### config.mk
export PLATFORM = asap7
export DESIGN_NAME = param_mux_scanner
export DESIGN_NICKNAME = d
export VERILOG_FILES = /design/src/rtl/param_mux_scanner.sv
export SDC_FILE = /design/constraint.sdc
export NUM_CORES = 1
export LEC_CHECK = 0
export ABC_AREA = 1
export BUFFER_PORTS_ARGS = -buffer_cell BUFx2_ASAP7_75t_R
export CAP_MARGIN = 10
export CORE_MARGIN = 1
export CORE_UTILIZATION = 59
export CORNER = TC
export DETAILED_ROUTE_END_ITERATION = 6
export MAX_ROUTING_LAYER = M5
export PLACE_DENSITY_LB_ADDON = 0.15
export REMOVE_ABC_BUFFERS = 1
export SLEW_MARGIN = 10
export SYNTH_ARGS = -nofsm -noshare
export SYNTH_HDL_FRONTEND = slang
export SYNTH_SLANG_ARGS = --single-unit
export TNS_END_PERCENT = 5
### constraint.sdc
# times in ps, capacitances in fF
create_clock -name CLOCK_50 -period 575 [get_ports CLOCK_50]
set_input_delay 57.5 -clock CLOCK_50 [delete_from_list [all_inputs] [get_ports CLOCK_50]]
set_output_delay 57.5 -clock CLOCK_50 [all_outputs]
set_load 5 [all_outputs]
### src/rtl/param_mux_scanner.sv
// Registered N:1 channel selector with manual, auto-scan, single-step and hold modes.
// The channel pointer and its data are registered on the same edge, so dout always matches cur_ch.
module param_mux_scanner #(
    parameter int N     = 8,
    parameter int W     = 1,
    parameter int SELW  = $clog2(N),
    parameter int DWELL = 50
) (
    input  logic            CLOCK_50,
    input  logic            reset,
    input  logic [N*W-1:0]  data_in,
    input  logic [SELW-1:0] sel_n,
    input  logic [1:0]      mode,
    input  logic            step_n,
    output logic [W-1:0]    dout,
    output logic [SELW-1:0] cur_ch,
    output logic            ch_strobe,
    output logic            sel_err
);
    localparam int CW = $clog2(DWELL) + 1;

    typedef enum logic [1:0] {
        M_MANUAL = 2'b00,
        M_AUTO   = 2'b01,
        M_STEP   = 2'b10,
        M_HOLD   = 2'b11
    } mode_e;

    logic [SELW-1:0] r_ptr;
    logic [W-1:0]    r_dout;
    logic            r_strobe;
    logic            r_err;
    logic [CW-1:0]   r_cnt;
    logic [1:0]      r_mode;
    logic            r_s1, r_s2, r_prev;

    logic [SELW-1:0] w_idx;
    logic            w_oor;
    logic [SELW-1:0] w_inc;
    logic            w_mode_chg;
    logic            w_step_edge;
    logic [SELW-1:0] w_next;
    logic [CW-1:0]   w_cnt_nxt;
    logic            w_err;
    logic [W-1:0]    w_dout;

    always_comb begin
        w_idx       = ~sel_n;
        w_oor       = {1'b0, w_idx} >= (SELW+1)'(N);
        // explicit wrap so non-power-of-two N never reaches an unused index
        w_inc       = (r_ptr == SELW'(N-1)) ? '0 : r_ptr + 1'b1;
        w_mode_chg  = (mode != r_mode);
        w_step_edge = r_prev & ~r_s2;
        w_next      = r_ptr;
        w_cnt_nxt   = '0;
        w_err       = 1'b0;
        case (mode_e'(mode))
            M_MANUAL: begin
                if (w_oor) w_err  = 1'b1;
                else       w_next = w_idx;
            end
            M_AUTO: begin
                if (w_mode_chg)
                    w_cnt_nxt = '0;
                else if (r_cnt == CW'(DWELL-1)) begin
                    w_next    = w_inc;
                    w_cnt_nxt = '0;
                end else
                    w_cnt_nxt = r_cnt + 1'b1;
            end
            M_STEP: begin
                if (w_step_edge) w_next = w_inc;
            end
            default: ;
        endcase
        w_dout = w_err ? '0 : data_in[int'(w_next)*W +: W];
    end

    always_ff @(posedge CLOCK_50) begin
        if (reset) begin
            r_ptr    <= '0;
            r_dout   <= '0;
            r_strobe <= 1'b0;
            r_err    <= 1'b0;
            r_cnt    <= '0;
            // tracking the live mode through reset lets a scan start counting on the first cycle out
            r_mode   <= mode;
            r_s1     <= 1'b1;
            r_s2     <= 1'b1;
            r_prev   <= 1'b1;
        end else begin
            r_ptr    <= w_next;
            r_dout   <= w_dout;
            r_strobe <= (w_next != r_ptr);
            r_err    <= w_err;
            r_cnt    <= w_cnt_nxt;
            r_mode   <= mode;
            r_s1     <= step_n;
            r_s2     <= r_s1;
            r_prev   <= r_s2;
        end
    end

    assign dout      = r_dout;
    assign cur_ch    = r_ptr;
    assign ch_strobe = r_strobe;
    assign sel_err   = r_err;
endmodule

# Yosys cells after proc, flatten, opt, wreduce, memory -nomap -nowiden
# Index checks and enable logic that the tools add are counted.
# word_totals
input_bits	16
regBits	17
word_cells	28
output_inout_bits	6
# classes
eq_ne	6
reduce_logical	2
n_mux	5
n_addsub	2
bitwise_logic	4
shift	1
# ops
op	n
3-bit two-way mux	4
3-bit one-hot mux with 3 select lines	1
8-bit by 4-bit indexed part select with 1-bit output	1
7-bit by 1-bit adder with 7-bit output, second input constant	1
7-bit by 6-bit equality test with 1-bit output, second input constant	1
4-bit OR reduction	1
3-bit by 1-bit adder with 3-bit output, second input constant	1
3-bit equality test, second input constant	1
3-bit != test	1
3-bit inverter	1
2-bit by 1-bit equality test with 1-bit output, second input constant	1
2-bit equality test, second input constant	1
2-bit zero test	1
2-bit != test	1
1-bit inverter	2
1-bit AND	1

# Depth between registers and ports, before layout
# Gate-level depths: netlist of the first run.
# logic_depth
ltp_word	6
depth_mapped	11

# Least setup slack after synthesis of the first run
# Ideal clock, no wire load.
# synth_path
path_kind	register to register
startpoint	reg r_cnt[2]
endpoint	reg r_strobe, in the netlist ch_strobe
t_required_ps	554.4
arrival_time_ps	265.0
stages_incl_launch_ff	11
setup_ps	20.6
path_slack_ps	289.4
n_path_buf	0
path_cell_list	DFFHQNx1 > AND2x4 > NAND2x2 > NOR2x2 > AOI21x1 > OAI21x1 > NAND2x2 > NOR2x2 > XOR2x1 > NOR2x1 > AOI21x1
# synth_between
elab_chain_len	5
# synth_rtl
item	line	text
start: declaration	33	logic [CW-1:0] r_cnt;
start signal: assignment	96	r_cnt <= w_cnt_nxt;
7-bit by 6-bit equality test with 1-bit output	65	else if (r_cnt == CW'(DWELL-1)) begin
3-bit two-way mux	65	
3-bit two-way mux	63	if (w_mode_chg)
3-bit one-hot mux with 3 select lines	57	case (mode_e'(mode))
3-bit != test	94	r_strobe <= (w_next != r_ptr);
end signal: assignment	94	
end: declaration	31	logic r_strobe;
# Every way passes these cells.
# A chain may end at the register's enable or synchronous reset.

# Worst setup path after layout of the first run
# Ends and elaborated chain as after synthesis.

==> out/results.ini, run 1 <==
[global_route]
grt_first_pass_wirelength_um=423
grt_pass1_vias=1022
grt_max_degree=11
grt_util_all_layers=0.0849
grt_remaining_overflow=0

[drt]
routed_via_density=5.56
wirelength_um=248
drt_iter0_drc=8
drc=0
routedWlPerCell_um=1.39
route.vias.total=996
first_pass_iters=2
postRouteAntennaNets=0

[hold_path]
hold_path.class=input port to flop

[die]
rows=18
initial_core_util=0.631
io-pin-count=22
core-area_um2=24.7
die_area_um2=50.9
die_x_um=7.14
die_h_um=7.14

[placement]
numPortBuffers=20
place_congestion=0.526
dp_hpwl_um=212

[clock_tree]
cts-resized-gates=0
clk_pin_slew_ps=32
cts_tree=built
ctsLongestPathBuffers=2
worstSkewPairLatency_ps=45
hold_buffers=0
htreeDepth=1
postCtsSetupRepairBufs=0
cts_sinks=17
cts_buffers=3
root_buffer=BUFx2

[synthesis]
yosysTopAreaCell=DFFHQNx1
synthXorXnorAreaFrac=0.0646
syn_inst=121
synth_top_area_frac=0.318
yosysWarnings=1
synth_comb_area_leader=simple AND/OR/NAND/NOR gates
synth_adder_area_share=0
synth_compound_gate_area_share=0.170
synth-simple-area-share=0.378
avgSynthCellArea_um2=0.129
synthTopCellsByArea=DFFHQNx1, OAI21x1, NAND2x1, AOI21x1, NAND3x1
synth-seq-cells=17
ys_seq_area_frac=0.318
netlist_area_um2=15.6
synthDistinctLibCells=25

[worst_setup_path]
critPathMaxFanout=5
crit_path_start_kind=flop
endpoint_kind=flop
worstPathArrival_ps=339
crit_type=flop to flop
required_ps=611

[power_and_ir_drop]
ir_worst_vdd_v=0.00193
leakage_nw=15.1
powerDensity_mw_per_mm2=4240

[timing]
hold_viol=0
fmax_mhz=3290
finalCritPeriodShare=0.528
clock_skew_ps=3.69
finalSetupViolCount=0
finalCriticalPeriod_ps=304
rsz0062_at_grt=false
worst_pin_slew_ps=77.9
slew_violations=0
tns_ps=0
relSlewSlack=0.757
hold_ws_ps=20.3

[layout]
antennaDiodeCount=0
drive_gt1_frac=0.336
nets=160
area_delta_synth_final_pct=17.4

[run_status]
outcome=completed

[flow_run]
maxCapViolCount=0

metrics by stage:
| stage | std cells | power (mW) | util | worst slack [ps] | area (um2) |
|---|---|---|---|---|---|
| floorplan | 119 | 0.0506 | - | 287 | 15.4 |
| global placement | 175 | 0.0546 | 0.724 | 265 | 17.9 |
| detailed placement | 175 | 0.0549 | 0.724 | 258 | 17.9 |
| CTS | 179 | 0.0782 | 0.741 | 270 | 18.3 |
| global route | 179 | 0.0794 | 0.741 | 262 | 18.3 |
| finish | 179 | 0.0774 | 0.741 | 271 | 18.3 |
metal layers:
layer	global-route usage	share of wire	wire length, um
M5	0.0313	0.048	12
M4	0.0199	0.069	17
M7	-	0	0
M2	0.142	0.37	92
M3	0.126	0.51	126
M6	-	0	0
synthesized netlist by cell type:
| cell type | instances |
|---|---|
| AND2x2 | 4 |
| NOR2x2 | 4 |
| INVx2 | 4 |
| OA21x2 | 2 |
| DFFHQNx1 | 17 |
| XOR2x2 | 3 |
| AND2x6 | 1 |
| OR2x2 | 2 |
| OAI21x1 | 11 |
| OR3x1 | 4 |
| AOI21x1 | 10 |
| AND2x4 | 1 |
| XNOR2x1 | 2 |
| NAND2x2 | 2 |
| NAND2x1 | 14 |
| AND3x1 | 7 |
| NAND3x1 | 5 |
| INVx1 | 13 |
| NAND3x2 | 1 |
| XOR2x1 | 1 |
| BUFx2 | 1 |
| TIELOx1 | 1 |
| BUFx6f | 1 |
| AND4x1 | 1 |
| NOR2x1 | 9 |
final timing paths:
kind,start,cells past startpoint,slack (ps),to
max reg2reg,r_cnt[2]$_SDFF_PP0_,10,271,ch_strobe$_SDFF_PP0_
max,r_cnt[2]$_SDFF_PP0_,10,271,ch_strobe$_SDFF_PP0_
min,mode[1],1,20,r_mode[1]$_DFF_P_
min reg2reg,r_s1$_SDFF_PP1_,1,44,r_s2$_SDFF_PP1_
flip-flops by register name (all words and copies together), names as in the netlist:
signal and count:
ch_strobe 1, cur_ch 3, r_cnt 7, dout 1, r_mode 2, r_s1 1
r_prev 1, r_s2 1
report_power, final:
part,internal [mW],leakage [nW],switching (mW),total [mW]
Combinational,0.00660,10.8,0.00966,0.0163
Clock,0.0127,0.512,0.0114,0.0241
Sequential,0.0361,3.77,0.000974,0.0371
critical path: stages, from the launching register on:
cell and delay (ps):
DFFHQNx1 76, AND2x4 33, NAND2x2 12, NOR2x2 13, AOI21x1 24, OAI21x1 34, NAND2x2 35, NOR2x2 19
XOR2x1 16, NOR2x1 16, AOI21x1 13
cell families after synthesis:
kind of cell,count (synthesis)
compound gates,23
other cells,1
buf+inv,19
flops,17
xor+xnor,6
simple gates,55
placed cells by master, fill, tap and decap left out, types with 5 or more instances in the layout:
cell type	synthesis	layout
AOI21x1	10	10
BUFx2	1	23
AND3x1	7	7
NAND2x1	14	14
INVx1	13	13
OAI21x1	11	11
DFFHQNx1	17	17
NAND3x1	5	5
NOR2x1	9	9
area by class of cell:
type,count,area [um2]
Tie cell,1,0.0437
Inverter,17,0.802
Sequential cell,17,4.96
Timing Repair Buffer,20,1.46
Multi-Input combinational cell,84,9.55
Fill cell,152,6.39
Tap cell,36,1.05
Clock buffer,4,0.423
(Power assumes the default switching activity.)
==> run 2: changes to the inputs <==
- ABC_AREA: 1 -> 0
- CORE_UTILIZATION: 59 -> 54
- clock period: 575 -> 300 ps (I/O delays scaled with it)
==> out/results.ini, run 2 <==
[synthesis]
synthDistinctLibCells=26  ; was 25
async_reset_ff_frac=0  ; unchanged
ys_seq_area_frac=0.363  ; was 0.318
yosysMostFrequentCell=INVx1  ; was DFFHQNx1
synthFlopType=DFFHQNx1  ; unchanged
synthTopCellsByArea=DFFHQNx1, AND3x1, INVx1, OA31x2, AND2x2  ; was DFFHQNx1, OAI21x1, NAND2x1, AOI21x1, NAND3x1
synth-seq-cells=17  ; unchanged
netlist_area_um2=13.6  ; was 15.6 um2
syn_inst=109  ; was 121
synth_top_area_frac=0.363  ; was 0.318
synth_common_cells=INVx1, DFFHQNx1, AND3x1  ; was DFFHQNx1, NAND2x1, INVx1
yosysWarnings=1  ; unchanged
avgSynthCellArea_um2=0.125  ; was 0.129 um2
yosysTopAreaCell=DFFHQNx1  ; unchanged

[timing]
worst_pin_slew_ps=59.5  ; was 77.9 ps
tns_ps=0  ; unchanged
hold_ws_ps=8.00  ; was 20.3 ps
relSlewSlack=0.814  ; was 0.757
finalCritPeriodShare=0.960  ; was 0.528
clock_skew_ps=4.13  ; was 3.69 ps
fmax_mhz=3470  ; was 3290 MHz
rsz0062_at_grt=false  ; unchanged
hold_viol=0  ; unchanged
finalSetupViolCount=0  ; unchanged
slew_violations=0  ; unchanged
finalCriticalPeriod_ps=288  ; was 304 ps

[worst_setup_path]
crit_type=flop to flop  ; unchanged
path_cells=INVx1, OR4x1, OA31x2, AO221x2, AND3x1, OR4x1, AO22x2  ; was AND2x4, NAND2x2, NOR2x2, AOI21x1, OAI21x1, NAND2x2, NOR2x2, XOR2x1, NOR2x1, AOI21x1
critPathMaxFanout=6  ; was 5
cpMostUsedCell=OR4x1
required_ps=347  ; was 611 ps
crit_path_start_kind=flop  ; unchanged
endpoint_kind=flop  ; unchanged
worstPathArrival_ps=335  ; was 339 ps
cp_slowest_cell=DFFHQNx1  ; unchanged
cpPeakStageDelay_ps=69  ; was 76 ps

[drt]
wirelength_um=233  ; was 248 um
routedWlPerCell_um=1.35  ; was 1.39 um
first_pass_iters=2  ; unchanged
postRouteAntennaNets=0  ; unchanged
wl_m4_um=15  ; was 17 um
route.vias.total=1012  ; was 996
drt_iter0_drc=7  ; was 8
routed_via_density=5.85  ; was 5.56
dr_wl_m3_um=113  ; was 126 um
drc=0  ; unchanged
wl_m2_um=95  ; was 92 um

[global_route]
grt_util_all_layers=0.0789  ; was 0.0849
grt_pass1_vias=987  ; was 1022
use_m3=0.123  ; was 0.126
grt_max_degree=11  ; unchanged
grt_remaining_overflow=0  ; unchanged
use_m4=0.0286  ; was 0.0199
top_usage_layer=M2  ; unchanged
use_m2=0.129  ; was 0.142
grt_first_pass_wirelength_um=391  ; was 423 um

[placement]
numPortBuffers=20  ; unchanged
dp_hpwl_um=189  ; was 212 um
place_congestion=0.504  ; was 0.526
dp.cells=165  ; was 175

[die]
core-area_um2=24.1  ; was 24.7 um2
die_h_um=7.03  ; was 7.14 um
die_area_um2=49.4  ; was 50.9 um2
io-pin-count=22  ; unchanged
initial_core_util=0.565  ; was 0.631
die_x_um=7.03  ; was 7.14 um
rows=18  ; unchanged

[clock_tree]
cts_tree=built  ; unchanged
ctsLongestPathBuffers=2  ; unchanged
cts_sinks=17  ; unchanged
htreeDepth=1  ; unchanged
cts_buffers=3  ; unchanged
worstSkewPairLatency_ps=45  ; about the same
root_buffer=BUFx2  ; unchanged
clk_pin_slew_ps=31  ; was 32 ps

[layout]
drive_gt1_frac=0.401  ; was 0.336
top_register=r_cnt  ; unchanged
nets=154  ; was 160
area_delta_synth_final_pct=23.8  ; was 17.4%
largest_reg_flops=7  ; unchanged
antennaDiodeCount=0  ; unchanged
utilization=0.700  ; was 0.741
final_cell_mix=BUFx2, INVx1, DFFHQNx1  ; was BUFx2, DFFHQNx1, NAND2x1
stdcell_count=173  ; was 179
n_fill_cell=145  ; was 152
layout_commonest_cell=BUFx2  ; unchanged

[hold_path]
hold_path.class=input port to flop  ; unchanged

[power_and_ir_drop]
leakage_nw=14.3  ; was 15.1 nW
ir_worst_vdd_v=0.00379  ; was 0.00193 V
powerDensity_mw_per_mm2=8650  ; was 4240 mW/mm2

[run_status]
outcome=completed  ; unchanged

[flow_run]
maxCapViolCount=0  ; unchanged

-- run 2: cell types whose count changed after synthesis, moves of 4 or more --
cell / change
NOR2x2: -4
NOR2x1: -5
INVx1: +8
INVx2: -4
OAI21x1: -9
AND3x1: +7
NAND3x1: -5
AOI21x1: -10
NAND2x1: -8
-- run 2: final cells by class --
type                            count  area (um2)  share of cell area
Clock buffer                        4       0.423              0.0250
Tap cell                           36        1.05              0.0621
Multi-Input combinational cell     69        7.65               0.453
Sequential cell                    17        4.96               0.293
Tie cell                            1      0.0437             0.00259
Timing Repair Buffer               25        1.85               0.110
Inverter                           21       0.919              0.0544
-- run 2: routing by layer --
metal  share of wire  up-vias
M4             0.064       15
M6                 0        0
M5             0.034        0
M2              0.41      532
M1                 -      423
M7                 0        -
M3              0.48       42
-- run 2: stage by stage --
stage / setup slack, ps / cell area (um2) / power, mW
6_report: 12.0 / 16.9 / 0.146
5_1_grt: 4.31 / 16.9 / 0.150
4_1_cts: 6.49 / 16.7 / 0.147
3_5_place_dp: 7.66 / 16.2 / 0.103
3_3_place_gp: 16.0 / 16.2 / 0.103
2_1_floorplan: 23.6 / 13.6 / 0.0952
-- run 2: critical path: cells and delay by family (launching register included) --
| kind | cells | cell delay [ps] |
|---|---|---|
| compound gates | 3 | 108 |
| flops | 1 | 69 |
| buf+inv | 1 | 16 |
| simple gates | 3 | 96 |
-- run 2: logic make-up (layout without fill, tap and decap cells) --
group / Yosys count / count (layout) / share of synthesized area
XOR/XNOR: 4 / 4 / 0.0470
flip-flops: 17 / 17 / 0.363
other: 1 / 1 / 0.00321
buffers and inverters: 22 / 50 / 0.0726
AO/OA/AOI/OAI: 19 / 19 / 0.205
AND/OR/NAND/NOR: 46 / 46 / 0.309
-- run 2: final timing paths --
check,slack (ps),to,cells after the start,startpoint
worst max-delay path,12,dout$_SDFF_PP0_,7,r_cnt[1]$_SDFF_PP0_
worst min-delay path,8,r_s1$_SDFF_PP1_,2,reset
worst max register to register,12,dout$_SDFF_PP0_,7,r_cnt[1]$_SDFF_PP0_
worst min register to register,46,r_s2$_SDFF_PP1_,1,r_s1$_SDFF_PP1_
-- run 2: what timing repair did --
item,CTS,global route
endpoints found under the setup margin,0,1
hold buffers,2,1
gates resized for setup,0,0
setup buffers,0,1
hold endpoints to repair,2,1
-- run 2: where the power goes --
group / switching, mW / internal [mW] / leakage, nW / total [mW]
registers: 0.00177 / 0.0693 / 3.77 / 0.0711
logic: 0.0151 / 0.0149 / 10.1 / 0.0300
clock network: 0.0209 / 0.0242 / 0.512 / 0.0451
total: 0.0378 / 0.108 / 14.3 / 0.146
==> run 3: changes to the inputs <==
- CTS_BUF_LIST: unset -> BUFx4_ASAP7_75t_R BUFx8_ASAP7_75t_R BUFx16f_ASAP7_75t_R
==> out/results.ini, run 3 (synthesis gave the netlist of run 2 again) <==
[run_status]
outcome=completed  ; unchanged

[drt]
dr_wl_m3_um=112  ; was 113 um
wirelength_um=234  ; was 233 um
wl_m2_um=94  ; was 95 um
first_pass_iters=2  ; unchanged
routed_via_density=5.83  ; was 5.85
drc=0  ; unchanged
route.vias.total=1009  ; was 1012
routedWlPerCell_um=1.35  ; about the same
drt_iter0_drc=23  ; was 7
wl_m4_um=17  ; was 15 um
postRouteAntennaNets=0  ; unchanged

[worst_setup_path]
required_ps=350  ; was 347 ps
path_cells=INVx1, AND4x1, AO31x2, AOI221x1, AND3x1, OR4x1, AO22x2  ; was INVx1, OR4x1, OA31x2, AO221x2, AND3x1, OR4x1, AO22x2
crit_path_end=dout$_SDFF_PP0_  ; unchanged
cp-startpoint=r_cnt[5]$_SDFF_PP0_  ; was r_cnt[1]$_SDFF_PP0_
crit_path_start_kind=flop  ; unchanged
worstPathArrival_ps=339  ; was 335 ps
reg2reg_from=r_cnt[5]$_SDFF_PP0_  ; was r_cnt[1]$_SDFF_PP0_
reg2reg_to=dout$_SDFF_PP0_  ; unchanged
critPathMaxFanout=7  ; was 6
cp_slowest_cell=DFFHQNx1  ; unchanged
r2r_slack_ps=11  ; was 12 ps
endpoint_kind=flop  ; unchanged
rr_worst_depth=7  ; unchanged
cpPeakStageDelay_ps=60  ; was 69 ps
crit_type=flop to flop  ; unchanged

[timing]
clock_skew_ps=2.62  ; was 4.13 ps
finalSetupViolCount=0  ; unchanged
tns_ps=0  ; unchanged
relSlewSlack=0.811  ; was 0.814
finalCriticalPeriod_ps=289  ; was 288 ps
finalWorstSetupSlack_ps=11.2  ; was 12.0 ps
worst_pin_slew_ps=60.4  ; was 59.5 ps
hold_viol=0  ; unchanged
hold_ws_ps=4.70  ; was 8.00 ps
rsz0062_at_grt=false  ; unchanged
fmax_mhz=3460  ; was 3470 MHz
slew_violations=0  ; unchanged
finalCritPeriodShare=0.963  ; was 0.960

[layout]
area_delta_synth_final_pct=23.4  ; was 23.8%
final_cell_mix=BUFx2, INVx1, DFFHQNx1  ; unchanged
layout_commonest_cell=BUFx2  ; unchanged
drive_gt1_frac=0.401  ; unchanged
largest_reg_flops=7  ; unchanged
top_register=r_cnt  ; unchanged
antennaDiodeCount=0  ; unchanged
stdcell_count=173  ; unchanged
multi_input_area_um2=7.65  ; unchanged
n_fill_cell=143  ; was 145
design_area_um2=16.8  ; was 16.9 um2
nets=154  ; unchanged
register_area_um2=4.96  ; unchanged
utilization=0.697  ; was 0.700

[die]
initial_core_util=0.565  ; unchanged
die_h_um=7.03  ; unchanged
io-pin-count=22  ; unchanged
core-area_um2=24.1  ; unchanged
rows=18  ; unchanged
die_area_um2=49.4  ; unchanged
die_x_um=7.03  ; unchanged

[power_and_ir_drop]
total_power_mw=0.141  ; was 0.146 mW
ir_worst_vdd_v=0.00414  ; was 0.00379 V
leakage_nw=14.2  ; was 14.3 nW
powerDensity_mw_per_mm2=8400  ; was 8650 mW/mm2

[hold_path]
hold_path.class=input port to flop  ; unchanged

[clock_tree]
worstSkewPairLatency_ps=51  ; was 45 ps
cts_tree=built  ; unchanged
cts_buffers=3  ; unchanged
root_buffer=BUFx4  ; was BUFx2
ctsLongestPathBuffers=2  ; unchanged
clk_pin_slew_ps=20  ; was 31 ps
cts_sinks=17  ; unchanged
htreeDepth=1  ; unchanged

[placement]
dpl_cell_area_um2=16.2  ; unchanged
numPortBuffers=20  ; unchanged
dp.cells=165  ; unchanged
dp_slack_ps=7.66  ; unchanged
place_congestion=0.504  ; unchanged
dp_hpwl_um=189  ; unchanged

[global_route]
grt_util_all_layers=0.0803  ; was 0.0789
grt_first_pass_wirelength_um=394  ; was 391 um
grt_remaining_overflow=0  ; unchanged
grt_pass1_vias=987  ; unchanged
grt_max_degree=11  ; unchanged

[flow_run]
maxCapViolCount=0  ; unchanged

## run 3: cell count changes in the layout (fill, tap and decap cells not counted), sizes merged
cell and delta:
BUF -1, INV +1
## run 3: final cells by class
type	instances	share of cell area
Tap cell	36	0.0623
Sequential cell	17	0.294
Timing Repair Buffer	25	0.110
Inverter	21	0.0545
Clock inverter	1	0.00346
Tie cell	1	0.00260
Clock buffer	3	0.0182
Multi-Input combinational cell	69	0.455
## run 3: how the worst min path moves through the flow
stage / cells past startpoint / endpoint / slack (ps) / start
floorplan: 0 / r_mode[0]$_DFF_P_ / 19 / mode[0]
global placement: 1 / r_mode[1]$_DFF_P_ / 43 / mode[1]
detailed placement: 1 / r_mode[1]$_DFF_P_ / 43 / mode[1]
CTS: 2 / r_mode[1]$_DFF_P_ / 4 / mode[1]
global route: 2 / r_mode[1]$_DFF_P_ / 3 / mode[1]
finish: 2 / r_mode[1]$_DFF_P_ / 5 / mode[1]
## run 3: repair_timing
| action | in CTS | in global routing |
|---|---|---|
| endpoints found under the setup margin | 0 | 1 |
| hold endpoints to repair | 3 | 0 |
| hold buffers | 3 | 0 |
| resized for setup | 0 | 0 |
| setup buffers | 0 | 1 |
## run 3: layer usage
layer	track usage	part of all wire
M7	-	0
M5	0.0189	0.038
M2	0.127	0.40
M6	-	0
M3	0.124	0.48
M4	0.0303	0.073
## run 3: report_power, final
group	switching [mW]	internal [mW]
sequential	0.00177	0.0696
clock	0.0211	0.0190
combinational	0.0151	0.0149
total	0.0380	0.103
## run 3: worst max-delay path, delay by kind of cell (launching register included)
family | cells | cell delay [ps]
simple gates | 3 | 106
compound gates | 3 | 101
flops | 1 | 60
buf+inv | 1 | 20
